<file path="src/rtl/fetch_unit_if.sv">
// Instruction-memory request/response bundle between the fetch stage and imem.
// master: fetch unit drives request/address; slave: memory drives ready/data.
interface fetch_unit_if;
  logic        imem_req_o;
  logic [31:0] imem_addr_o;
  logic        imem_ready_i;
  logic [31:0] imem_rdata_i;

  modport master (
    output imem_req_o,
    output imem_addr_o,
    input  imem_ready_i,
    input  imem_rdata_i
  );

  modport slave (
    input  imem_req_o,
    input  imem_addr_o,
    output imem_ready_i,
    output imem_rdata_i
  );
endinterface

</file>
<file path="src/rtl/fetch_unit.sv">
// Instruction fetch stage with IF/ID register, one-entry stall skid and redirect squash.
// Optional FETCH_PERF_EN adds fetch/bubble counters on the IF/ID load.
module fetch_unit #(
  parameter logic [31:0] RESET_PC = 32'h0000_0000
) (
  input  logic         clk,
  input  logic         rst_n,
  input  logic         stall_i,
  input  logic         redirect_i,
  input  logic [31:0]  redirect_pc_i,
  fetch_unit_if.master imem,
  output logic         if_id_valid_o,
  output logic [31:0]  if_id_instr_o,
  output logic [31:0]  if_id_pc4_o,
  output logic [5:0]   opcode_o
`ifdef FETCH_PERF_EN
  ,
  output logic [31:0]  fetch_count_o,
  output logic [31:0]  bubble_count_o
`endif
);

  typedef enum logic [1:0] {
    IDLE = 2'd0,
    REQ  = 2'd1,
    HOLD = 2'd2,
    DROP = 2'd3
  } state_t;

  state_t      state_r, state_s;
  logic [31:0] pc_r, pc_s;
  logic [31:0] addr_r, addr_s;
  logic        req_r, req_s;
  logic [31:0] skid_r, skid_s;
  logic        valid_r, valid_s;
  logic [31:0] instr_r, instr_s;
  logic [31:0] pc4_r, pc4_s;
  logic        load_s;
  logic        hs_s;
  logic [31:0] pc_plus4_s;
  logic [31:0] target_s;

  assign hs_s       = req_r & imem.imem_ready_i;
  assign pc_plus4_s = pc_r + 32'd4;
  assign target_s   = {redirect_pc_i[31:2], 2'b00};

  // Next-state, PC, skid and IF/ID load decisions; redirect overrides everything.
  always_comb begin
    state_s = state_r;
    pc_s    = pc_r;
    skid_s  = skid_r;
    valid_s = valid_r;
    instr_s = instr_r;
    pc4_s   = pc4_r;
    load_s  = 1'b0;
    if (redirect_i) begin
      load_s  = 1'b1;
      valid_s = 1'b0;
      instr_s = 32'h0000_0000;
      pc_s    = target_s;
      // An unanswered request must still be drained before using the new PC.
      state_s = (req_r && !imem.imem_ready_i) ? DROP : REQ;
    end else begin
      case (state_r)
        IDLE: begin
          state_s = REQ;
        end
        REQ: begin
          if (hs_s && !stall_i) begin
            load_s  = 1'b1;
            valid_s = 1'b1;
            instr_s = imem.imem_rdata_i;
            pc4_s   = pc_plus4_s;
            pc_s    = pc_plus4_s;
          end else if (hs_s) begin
            skid_s  = imem.imem_rdata_i;
            state_s = HOLD;
          end else if (!stall_i) begin
            load_s  = 1'b1;
            valid_s = 1'b0;
            instr_s = 32'h0000_0000;
          end else begin
            state_s = REQ;
          end
        end
        HOLD: begin
          if (!stall_i) begin
            load_s  = 1'b1;
            valid_s = 1'b1;
            instr_s = skid_r;
            pc4_s   = pc_plus4_s;
            pc_s    = pc_plus4_s;
            state_s = REQ;
          end else begin
            state_s = HOLD;
          end
        end
        DROP: begin
          state_s = imem.imem_ready_i ? REQ : DROP;
          if (!stall_i) begin
            load_s  = 1'b1;
            valid_s = 1'b0;
            instr_s = 32'h0000_0000;
          end else begin
            load_s  = 1'b0;
          end
        end
        default: begin
          state_s = IDLE;
        end
      endcase
    end
    addr_s = (state_s == DROP) ? addr_r : pc_s;
    req_s  = (state_s == REQ) || (state_s == DROP);
  end

  // State, PC, request and IF/ID registers.
  always_ff @(posedge clk or negedge rst_n) begin
    if (!rst_n) begin
      state_r <= IDLE;
      pc_r    <= RESET_PC;
      addr_r  <= RESET_PC;
      req_r   <= 1'b0;
      skid_r  <= 32'h0000_0000;
      valid_r <= 1'b0;
      instr_r <= 32'h0000_0000;
      pc4_r   <= 32'h0000_0000;
    end else begin
      state_r <= state_s;
      pc_r    <= pc_s;
      addr_r  <= addr_s;
      req_r   <= req_s;
      skid_r  <= skid_s;
      valid_r <= valid_s;
      instr_r <= instr_s;
      pc4_r   <= pc4_s;
    end
  end

`ifdef FETCH_PERF_EN
  logic [31:0] fetch_cnt_r;
  logic [31:0] bubble_cnt_r;

  // Count IF/ID loads split by whether a real instruction was loaded.
  always_ff @(posedge clk or negedge rst_n) begin
    if (!rst_n) begin
      fetch_cnt_r  <= 32'd0;
      bubble_cnt_r <= 32'd0;
    end else if (load_s && valid_s) begin
      fetch_cnt_r  <= fetch_cnt_r + 32'd1;
    end else if (load_s) begin
      bubble_cnt_r <= bubble_cnt_r + 32'd1;
    end
  end

  assign fetch_count_o  = fetch_cnt_r;
  assign bubble_count_o = bubble_cnt_r;
`endif

  assign imem.imem_req_o  = req_r;
  assign imem.imem_addr_o = addr_r;
  assign if_id_valid_o    = valid_r;
  assign if_id_instr_o    = instr_r;
  assign if_id_pc4_o      = pc4_r;
  assign opcode_o         = instr_r[31:26];

endmodule
</file>
<file path="src/flat_wrapper.sv">
// flat-port wrapper written by rule: the top's interface ports become plain ports
module fetch_unit_flat 
#(
  parameter logic [31:0] RESET_PC = 32'h0000_0000
)
  (clk, rst_n, stall_i, redirect_i, redirect_pc_i, if_id_valid_o, if_id_instr_o, if_id_pc4_o, opcode_o, imem_imem_req_o, imem_imem_addr_o, imem_imem_ready_i, imem_imem_rdata_i);
  fetch_unit_if imem_i ();
  input  logic clk;
  input  logic rst_n;
  input  logic stall_i;
  input  logic redirect_i;
  input  logic [31:0] redirect_pc_i;
  output logic if_id_valid_o;
  output logic [31:0] if_id_instr_o;
  output logic [31:0] if_id_pc4_o;
  output logic [5:0] opcode_o;
  output wire logic [$bits(imem_i.imem_req_o)-1:0] imem_imem_req_o;
  output wire logic [$bits(imem_i.imem_addr_o)-1:0] imem_imem_addr_o;
  input wire logic [$bits(imem_i.imem_ready_i)-1:0] imem_imem_ready_i;
  input wire logic [$bits(imem_i.imem_rdata_i)-1:0] imem_imem_rdata_i;
  assign imem_imem_req_o = imem_i.imem_req_o;
  assign imem_imem_addr_o = imem_i.imem_addr_o;
  assign imem_i.imem_ready_i = imem_imem_ready_i;
  assign imem_i.imem_rdata_i = imem_imem_rdata_i;
  fetch_unit #(.RESET_PC(RESET_PC)) u_core (.clk(clk), .rst_n(rst_n), .stall_i(stall_i), .redirect_i(redirect_i), .redirect_pc_i(redirect_pc_i), .imem(imem_i), .if_id_valid_o(if_id_valid_o), .if_id_instr_o(if_id_instr_o), .if_id_pc4_o(if_id_pc4_o), .opcode_o(opcode_o));
endmodule
</file>
<file path="config.mk">
export PLATFORM = ihp-sg13g2
export DESIGN_NAME = fetch_unit_flat
export DESIGN_NICKNAME = d
export VERILOG_FILES = /design/src/rtl/fetch_unit_if.sv /design/src/rtl/fetch_unit.sv /design/src/flat_wrapper.sv
export SDC_FILE = /design/constraint.sdc
export NUM_CORES = 1
export LEC_CHECK = 0
export ABC_AREA = 0
export BUFFER_PORTS_ARGS = -buffer_cell sg13g2_buf_2
export CAP_MARGIN = 20
export CORE_MARGIN = 20
export CORE_UTILIZATION = 32
export CTS_CLUSTER_SIZE = 8
export DETAILED_ROUTE_END_ITERATION = 8
export PLACE_DENSITY = 0.6
export SETUP_SLACK_MARGIN = 0.2
export SYNTH_ARGS = -nofsm -noshare
export SYNTH_HDL_FRONTEND = slang
export SYNTH_SLANG_ARGS = --single-unit
export TNS_END_PERCENT = 30
</file>
<file path="constraint.sdc">
create_clock -name clk -period 3 [get_ports clk]
set_clock_uncertainty 0.15 [all_clocks]
set_input_delay 0.3 -clock clk [delete_from_list [all_inputs] [get_ports clk]]
set_output_delay 0.3 -clock clk [all_outputs]
set_load 0.02 [all_outputs]
</file>
== After elaboration in Yosys (flattened, before gate mapping) ==
Cells that the tools add are included.

* Bits in registers: 164
* Output and inout port bits: 104
* Bits of input ports: 69
* Word-level logic and storage cells: 59

* $add $sub $neg: 1
* Equal/unequal tests: 9
* Bitwise gates (word level): 3
* Multiplexer cells: 27
* Reductions and logical operators: 11

{| class="wikitable"
|+ Operators with widths
! operator !! number
|-
| $mux W32 || 10
|-
| $pmux W32 S2 || 2
|-
| $pmux W32 S3 || 1
|-
| $add A32 B3 Y32 const B || 1
|-
| $mux W2 || 7
|-
| $pmux W2 S4 || 1
|-
| $reduce_and A4 Y1 || 2
|-
| $eq A2 B2 Y1 const B || 3
|-
| $mux W1 || 5
|-
| $eq A2 B1 Y1 const B || 2
|-
| $ne A4 B4 Y1 const B || 1
|-
| $reduce_bool A4 Y1 || 1
|-
| $ne A3 B3 Y1 const B || 1
|-
| $pmux W1 S3 || 1
|-
| $reduce_and A3 Y1 || 1
|-
| $logic_and A1 B1 Y1 || 2
|-
| $logic_not A1 Y1 || 2
|-
| $logic_not A2 Y1 || 1
|-
| $ne A2 B1 Y1 const B || 1
|-
| $ne A2 B2 Y1 const B || 1
|-
| $not A1 Y1 || 2
|-
| $reduce_bool A2 Y1 || 1
|-
| $and A1 B1 Y1 || 1
|-
| $logic_or A1 B1 Y1 || 1
|}

== Logic depth before layout (Yosys ltp) ==
Gate-level depths: netlist of the first run.

* Depth after elaboration: 7
* Mapped depth: 9
* Depth with buffers taken out: 5

== Least setup slack after synthesis of the first run ==
No wires, ideal clock.

* Path kind: register to register
* Start: register u_core.pc_r[4]
* End: register u_core.pc_r[22]
* Stages on the path, launching flop included: 9
* Library setup time: 122 ps
* Buffers on the path: 3
* Path slack: 1591 ps
* Clock period less this slack: 1409 ps
* Arrival time: 1137 ps
* Data required time: 2728 ps
* Cells stage by stage: dfrbpq_1 and4_1 buf_8 and4_1 buf_8 buf_16 nand4_1 xnor2_1 mux2_1

* Cells in the longest elaborated chain, start to end: 4
* Elaborated cells between the ends (all ways): 5
* Classes of those cells: add/sub: 1; mux: 4

{| class="wikitable"
|+ Ends and longest elaborated chain
! element !! RTL line !! RTL
|-
| from (decl) || fetch_unit.sv:31 || <nowiki>logic [31:0] pc_r, pc_s;</nowiki>
|-
| from (signal assigned) || fetch_unit.sv:130 || <nowiki>pc_r <= pc_s;</nowiki>
|-
| $add A32 B3 Y32 * || fetch_unit.sv:44 || <nowiki>assign pc_plus4_s = pc_r + 32'd4;</nowiki>
|-
| $mux W32, on equally long branches || fetch_unit.sv:87, fetch_unit.sv:69 ||
|-
| $pmux W32 S2 * || fetch_unit.sv:64 || <nowiki>case (state_r)</nowiki>
|-
| $mux W32 * || fetch_unit.sv:56 || <nowiki>if (redirect_i) begin</nowiki>
|-
| net u_core.pc_s[22] || fetch_unit.sv:31 ||
|}

Mark *: on every way through the listed nets, which the timed path passes. The rest lies on a longest branch.
A chain may end at the register's enable or synchronous reset.

== Worst setup path in the final report of the first run ==
* Start: register u_core.state_r[0]
* End: register u_core.addr_r[16] (netlist: u_core.imem.imem_addr_o[16])

* Cells in the longest elaborated chain, start to end: 6
* Elaborated cells between the ends (all ways): 12
* Classes of those cells: eq/ne: 4; mux: 7; reduce/logical: 1

{| class="wikitable"
|+ Ends and longest elaborated chain
! element !! RTL line !! RTL
|-
| from (decl) || fetch_unit.sv:30 || <nowiki>state_t state_r, state_s;</nowiki>
|-
| from (signal assigned) || fetch_unit.sv:129 || <nowiki>state_r <= state_s;</nowiki>
|-
| $mux W2 || fetch_unit.sv:78 || <nowiki>end else if (!stall_i) begin</nowiki>
|-
| $mux W2 || fetch_unit.sv:75 || <nowiki>end else if (hs_s) begin</nowiki>
|-
| $mux W2 || fetch_unit.sv:69 || <nowiki>if (hs_s && !stall_i) begin</nowiki>
|-
| $pmux W2 S4 || fetch_unit.sv:64 ||
|-
| $mux W2 || fetch_unit.sv:56 ||
|-
| $eq A2 B2 Y1 || fetch_unit.sv:113 || <nowiki>addr_s = (state_s == DROP) ? addr_r : pc_s;</nowiki>
|-
| to (signal assigned) || fetch_unit.sv:131 || <nowiki>addr_r <= addr_s;</nowiki>
|-
| to (decl) || fetch_unit.sv:32 || <nowiki>logic [31:0] addr_r, addr_s;</nowiki>
|}

Several ways; a longest one is shown, not always the timed one.

==> impl_metrics.py, run 1 <==
metrics = {
    "logic_synthesis": {
        "synth_simple_gate_area_frac": 0.122,
        "yosysSeqAreaShare": 0.561,
        "ys_top_cells_by_area": "dfrbpq_1 56%, mux2_1 7.1%, nand2_1 4.7%, o21ai_1 4.5%, xnor2_1 3.4%",
        "netlist.area_leader.share": 0.561,
        "syn_nets": 818,
        "synth_cells": 749,
        "synth_compound_area_frac": 0.126,
        "synthesis.area_per_instance_um2": 19.0,
        "synth_top_area_cell": "dfrbpq_1",
        "synth_xor_area_frac": 0.0520,
        "syn-cell-area_mm2": 0.0142,
        "synth.area.mux_share": 0.0713,
        "ys_dominant_reg_cell": "dfrbpq_1",
        "synth_cell_type_count": 32,
        "synth_warnings": 1,
        "synth_comb_area_leader": "compound AO/OA/AOI/OAI gates",
        "synth-seq-cells": 163,
    },
    "global_route": {
        "grt_pass1_vias": 6800,
        "antenna_found_initial": 0,
        "overflow": 0,
        "track_usage": 0.0660,
        "grt_pass1_wl_um": 47500,
        "grt_max_degree": 17,
    },
    "critical_path": {
        "endpoint_kind": "flip-flop",
        "crit_top_cell": "buf_1",
        "critPathSlowestCell": "a21oi_1",
        "critPathBufInv": 2,
        "crit_chain": "nand3b_1 -> a21oi_1 -> buf_1 -> buf_1 -> nand4_1 -> xnor2_1 -> a21o_1",
        "crit_required_ns": 3.09,
        "cpPeakStageDelay_ns": 0.28,
        "start_kind": "flip-flop",
        "critPathMaxFanout": 8,
        "crit_family": "simple AND/OR/NAND/NOR gates",
        "critical_path_class": "reg2reg",
        "crit_arrival_ns": 2.01,
        "r2r_slack_ns": 1.08,
    },
    "cells_and_area": {
        "nNetsFinal": 1128,
        "finish.utilization": 0.415,
        "area_growth_syn_to_layout_pct": 27.7,
        "final_common_cell": "buf_2",
        "fillCellCount": 2629,
        "drive_gt1_frac": 0.210,
        "diodes": 0,
        "finalNonFillerCells": 1060,
        "final_cell_mix": "171 x buf_2, 163 x dfrbpq_1, 98 x buf_1",
    },
    "clock_tree": {
        "cts_max_level": 5,
        "cts_resized": 0,
        "post_cts.repair.setup_buffers": 0,
        "clk_pin_slew_ns": 0.03,
        "clockBufferDepth": 3,
        "cts_buffers": 49,
        "clock_sinks": 163,
        "clk_latency_ns": 0.37,
        "cts-hold-fix-buffers": 61,
        "cts-root-buf": "buf_8",
        "cts_tree": "done",
    },
    "floorplan": {
        "start_util": 0.325,
        "fp.dieArea_mm2": 0.0630,
        "coreArea_mm2": 0.0438,
        "num_rows": 55,
        "die_w_um": 251,
        "nWellTaps": 0,
        "dieHeight_um": 251,
        "io_pins": 173,
    },
    "routing": {
        "ant_nets": 0,
        "wl_per_cell_um": 29.5,
        "first_pass_iters": 4,
        "drc_errors": 0,
        "vias_per_cell": 6.00,
        "vias": 6356,
        "drt-initial-drc-count": 237,
        "drt_wl_total_um": 31200,
    },
    "hold_path": {
        "hp-class": "in2reg",
    },
    "power": {
        "power_frac_seq": 0.530,
        "power.density_mw_per_mm2": 361,
        "max-vdd-ir-drop_mv": 6.21,
        "switching_share": 0.195,
        "p_clk_frac": 0.352,
        "combPwrFrac": 0.118,
        "p_int_mw": 5.29,
        "switchingPower_mw": 1.28,
        "power_leakage_nw": 1730,
    },
    "place": {
        "place_inst": 947,
        "numPortBuffers": 170,
        "gp_congestion": 0.512,
        "dpl.hpwl_um": 24200,
    },
    "timing": {
        "hold_violations": 0,
        "slew_viol_final": 0,
        "setup_viol": 0,
        "maxSlewHeadroom": 0.831,
        "setup_tns_ns": 0,
        "max_freq_mhz": 522,
        "hold_slack_ns": 0.0450,
        "post-route-period-util": 0.639,
        "period_needed_ns": 1.92,
        "drv_fanout": 1,
        "tightest_slew_ns": 0.423,
        "rsz0062_at_grt": "false",
    },
    "run": {
        "drv_cap": 0,
    },
    "outcome": {
        "violations": "fanout limit",
        "status": "finished, violations left",
    },
}
==> worst paths after layout <==
path                            cells after the start                          end                   start
worst min-delay path                                3              u_core.pc_r[12]       redirect_pc_i[12]
worst max register to register                      7  u_core.imem.imem_addr_o[16]       u_core.state_r[0]
worst min register to register                      2       u_core.if_id_pc4_o[11]  u_core.if_id_pc4_o[11]
max in group asynchronous                           4               u_core.pc_r[1]                   rst_n
min in group asynchronous                           1              u_core.pc_r[13]                   rst_n
worst max-delay path                                7  u_core.imem.imem_addr_o[16]       u_core.state_r[0]
==> sequential cells by signal (all words and copies together) (netlist names) <==
name                     count
u_core.if_id_instr_o        32
u_core.skid_r               32
u_core.if_id_valid_o         1
u_core.if_id_pc4_o          32
u_core.imem.imem_addr_o     32
u_core.state_r               2
u_core.pc_r                 32
==> per-layer routing <==
layer   vias up  wire length [µm]  track usage  part of all wire
Metal2     2965             16100        0.157              0.52
Metal4        0               302            0            0.0097
Metal3       58             14800        0.112              0.47
Metal1     3333                 -            -                 -
Metal5        -                 0            0                 0
==> layout make-up <==
cell class                 count  area, µm²  share of cell area
inverter                      27        147             0.00808
multi-input combinational    488       5290               0.290
sequential                   163       7990               0.439
clock inverter                 3       16.3            0.000897
clock buffer                  49       1500              0.0827
timing repair buffer         330       3260               0.179
==> cell families (layout without fill, tap and decap cells) <==
| logic type | count (synthesis) | after routing |
|---|---|---|
| simple gates | 201 | 201 |
| compound gates | 180 | 180 |
| flops | 163 | 163 |
| buf+inv | 98 | 409 |
| mux | 56 | 56 |
| xor+xnor | 51 | 51 |
==> per-stage QoR <==
stage          power (mW)  cell area (µm²)  worst slack [ns]
6_report             6.57            18200              1.08
5_1_grt              6.81            18200             0.867
4_1_cts              6.63            18200              1.04
3_5_place_dp         4.24            15700             0.962
3_3_place_gp         4.24            15700             0.985
2_1_floorplan        3.91            14200              1.59
==> worst min-delay path, cell delays in order <==
cell and delay [ns]:
buf_2 0.09, nand2_1 0.05, nand3_1 0.08
==> Yosys cell counts (4+ instances only) <==
| master | instances |
|---|---|
| and2_1 | 7 |
| buf_1 | 40 |
| mux2_1 | 56 |
| nor2b_1 | 6 |
| nor3_1 | 5 |
| inv_1 | 27 |
| a221oi_1 | 4 |
| and3_1 | 4 |
| nand4_1 | 16 |
| a21oi_1 | 50 |
| nand3_1 | 31 |
| xnor2_1 | 33 |
| nor2_1 | 19 |
| a21o_1 | 23 |
| dfrbpq_1 | 163 |
| nand2_1 | 93 |
| buf_2 | 13 |
| buf_8 | 14 |
| xor2_1 | 18 |
| a22oi_1 | 32 |
| and4_1 | 5 |
| o21ai_1 | 71 |
==> power by group through the flow <==
stage          Clock [mW]  Combinational [mW]  Sequential, mW
2_1_floorplan           0               0.335            3.58
3_3_place_gp            0               0.734            3.50
3_5_place_dp            0               0.735            3.51
4_1_cts              2.35               0.793            3.49
5_1_grt              2.45               0.855            3.51
6_report             2.31               0.776            3.48
Note: power is estimated with default switching activity, not from simulation.
==> inputs of run 2 (changes only) <==
--- a/config.mk
+++ b/config.mk
@@ -12,7 +12,7 @@
 export CORE_UTILIZATION = 32
 export CTS_CLUSTER_SIZE = 8
 export DETAILED_ROUTE_END_ITERATION = 8
-export PLACE_DENSITY = 0.6
+export PLACE_DENSITY = 0.62
 export SETUP_SLACK_MARGIN = 0.2
 export SYNTH_ARGS = -nofsm -noshare
 export SYNTH_HDL_FRONTEND = slang
==> constraint.sdc (replaced) <==
create_clock -name clk -period 1.7 [get_ports clk]
set_clock_uncertainty 0.15 [all_clocks]
set_input_delay 0.17 -clock clk [delete_from_list [all_inputs] [get_ports clk]]
set_output_delay 0.17 -clock clk [all_outputs]
set_load 0.02 [all_outputs]
==> run 2 against run 1 <==
  * The flow still finishes with violations (fanout limit)
  * Global-route usage increased by 0.11 points
  * Wire length up 1.9%
  * Non-clock buffer count is 40 higher
  * Sequential share of layout area decreased by 1.3 points
  * Highest routed layer unchanged
  * Via count is 2.4% higher
  * Fmax grew 30%
  * Register-to-register slack worse by 0.86 ns
  * Combinational power up 86%
  * Largest cell class unchanged
  * Die area stayed put
==> impl_metrics.py, run 2 (synthesis results as in run 1) <==
metrics = {
    "timing": {
        "hold_violations": 0,
        "setup_tns_ns": 0,
        "slew_viol_final": 0,
        "drv_fanout": 1,
        "tightest_slew_ns": 0.438,
        "maxSlewHeadroom": 0.825,
        "hold_slack_ns": 0.0462,
        "max_freq_mhz": 679,
        "setup_viol": 0,
        "rsz0062_at_grt": "true",
        "setup_slack_ns": 0.226,
        "post-route-period-util": 0.867,
        "period_needed_ns": 1.47,
    },
    "floorplan": {
        "nWellTaps": 0,
        "io_pins": 173,
        "fp.dieArea_mm2": 0.0630,
        "die_w_um": 251,
        "dieHeight_um": 251,
        "start_util": 0.325,
        "coreArea_mm2": 0.0438,
        "num_rows": 55,
    },
    "outcome": {
        "violations": "fanout limit",
        "status": "finished, violations left",
    },
    "critical_path": {
        "crit_family": "simple AND/OR/NAND/NOR gates",
        "critical_path.startpoint": "u_core.pc_r[7]",
        "reg2regPathDepth": 6,
        "reg2reg_from": "u_core.pc_r[7]",
        "crit_required_ns": 1.79,
        "crit_chain": "and4_2 -> and4_2 -> buf_2 -> nand4_1 -> xnor2_1 -> mux2_1",
        "critical_path_class": "reg2reg",
        "cpPeakStageDelay_ns": 0.24,
        "critPathSlowestCell": "and4_2",
        "endpoint_kind": "flip-flop",
        "crit_top_cell": "and4_2",
        "crit_arrival_ns": 1.57,
        "critPathBufInv": 1,
        "crit_cells": 6,
        "start_kind": "flip-flop",
        "critPathMaxFanout": 4,
    },
    "place": {
        "dpl.hpwl_um": 24400,
        "dpl_cell_area_mm2": 0.0160,
        "dp_slack_ns": 0.125,
        "numPortBuffers": 170,
        "gp_congestion": 0.498,
    },
    "clock_tree": {
        "cts-root-buf": "buf_8",
        "clock_sinks": 163,
        "cts_max_level": 5,
        "cts_buffers": 49,
        "clk_pin_slew_ns": 0.03,
        "clk_latency_ns": 0.37,
        "clockBufferDepth": 3,
        "cts_tree": "done",
    },
    "hold_path": {
        "hp-class": "in2reg",
        "whs_path_depth": 4,
        "hold_start": "imem_imem_ready_i",
    },
    "global_route": {
        "antenna_found_initial": 0,
        "overflow": 0,
        "track_usage": 0.0671,
        "grt_pass1_wl_um": 48200,
        "grt_max_degree": 17,
        "grt_pass1_vias": 7007,
    },
    "routing": {
        "wl_per_cell_um": 28.9,
        "drt-initial-drc-count": 239,
        "first_pass_iters": 4,
        "vias": 6506,
        "drt_wl_total_um": 31800,
        "vias_per_cell": 5.91,
        "ant_nets": 0,
        "drc_errors": 0,
    },
    "cells_and_area": {
        "design_area_mm2": 0.0188,
        "drive_gt1_frac": 0.252,
        "nNetsFinal": 1168,
        "area_growth_syn_to_layout_pct": 31.8,
        "final_common_cell": "buf_2",
        "final_cell_mix": "194 x buf_2, 155 x dfrbpq_1, 97 x buf_1",
        "diodes": 0,
    },
    "power": {
        "max-vdd-ir-drop_mv": 10.8,
        "power.density_mw_per_mm2": 620,
        "power_leakage_nw": 1710,
    },
    "run": {
        "drv_cap": 0,
    },
}
## run 2: cell count changes in the layout (fill, tap and decap cells not counted), sizes merged
cell | before | now
buf | 318 | 355
dlygate4sd3 | 61 | 64
## run 2: repair_timing
action,4_1_cts,5_1_grt
pin swaps,2,23
resized for setup,5,26
setup buffers,1,8
cloned,0,0
endpoints found under the setup margin,35,118
endpoints found under the hold margin,126,0
hold buffers,64,0
## run 2: cell type report
| cell class | instances | area, µm² |
|---|---|---|
| clock buffer | 49 | 1500 |
| fill | 2600 | 25000 |
| inverter | 27 | 147 |
| multi-input combinational | 488 | 5320 |
| clock inverter | 3 | 16.3 |
| sequential | 163 | 8000 |
| timing repair buffer | 370 | 3790 |
## run 2: worst reg2reg max path, stage by stage (launching register included)
cell	delay, ns
dfrbpq_2	0.19
and4_2	0.21
and4_2	0.24
buf_2	0.12
nand4_1	0.13
xnor2_1	0.17
mux2_1	0.14
## run 2: metrics by stage
| stage | util | std cells | power, mW |
|---|---|---|---|
| after floorplan | - | 749 | 6.90 |
| after global placement | 0.366 | 974 | 7.51 |
| final | 0.429 | 1100 | 11.6 |
| after detailed placement | 0.366 | 975 | 7.53 |
| after CTS | 0.425 | 1092 | 11.7 |
| after global routing | 0.429 | 1100 | 12.1 |
## run 2: power by group
group / internal, mW / switching (mW) / total [mW]
sequential: 5.92 / 0.212 / 6.14
combinational: 0.665 / 0.774 / 1.44
clock: 2.79 / 1.27 / 4.07
total: 9.38 / 2.26 / 11.6
## run 2: path summary, 6_finish.rpt
kind	to	slack [ns]
worst max-delay path	u_core.pc_r[27]	0.23
worst min-delay path	u_core.state_r[1]	0.05
worst max register to register	u_core.pc_r[27]	0.23
worst min register to register	u_core.if_id_pc4_o[29]	0.13
max in group asynchronous	u_core.skid_r[19]	0.90
min in group asynchronous	u_core.pc_r[23]	0.08
## run 2: layer usage
metal | wire, µm | global-route usage | vias up
Metal2 | 16500 | 0.160 | 3023
Metal4 | 436 | 0 | 0
Metal3 | 14900 | 0.113 | 64
Metal5 | 0 | 0 | -
Metal1 | - | - | 3419
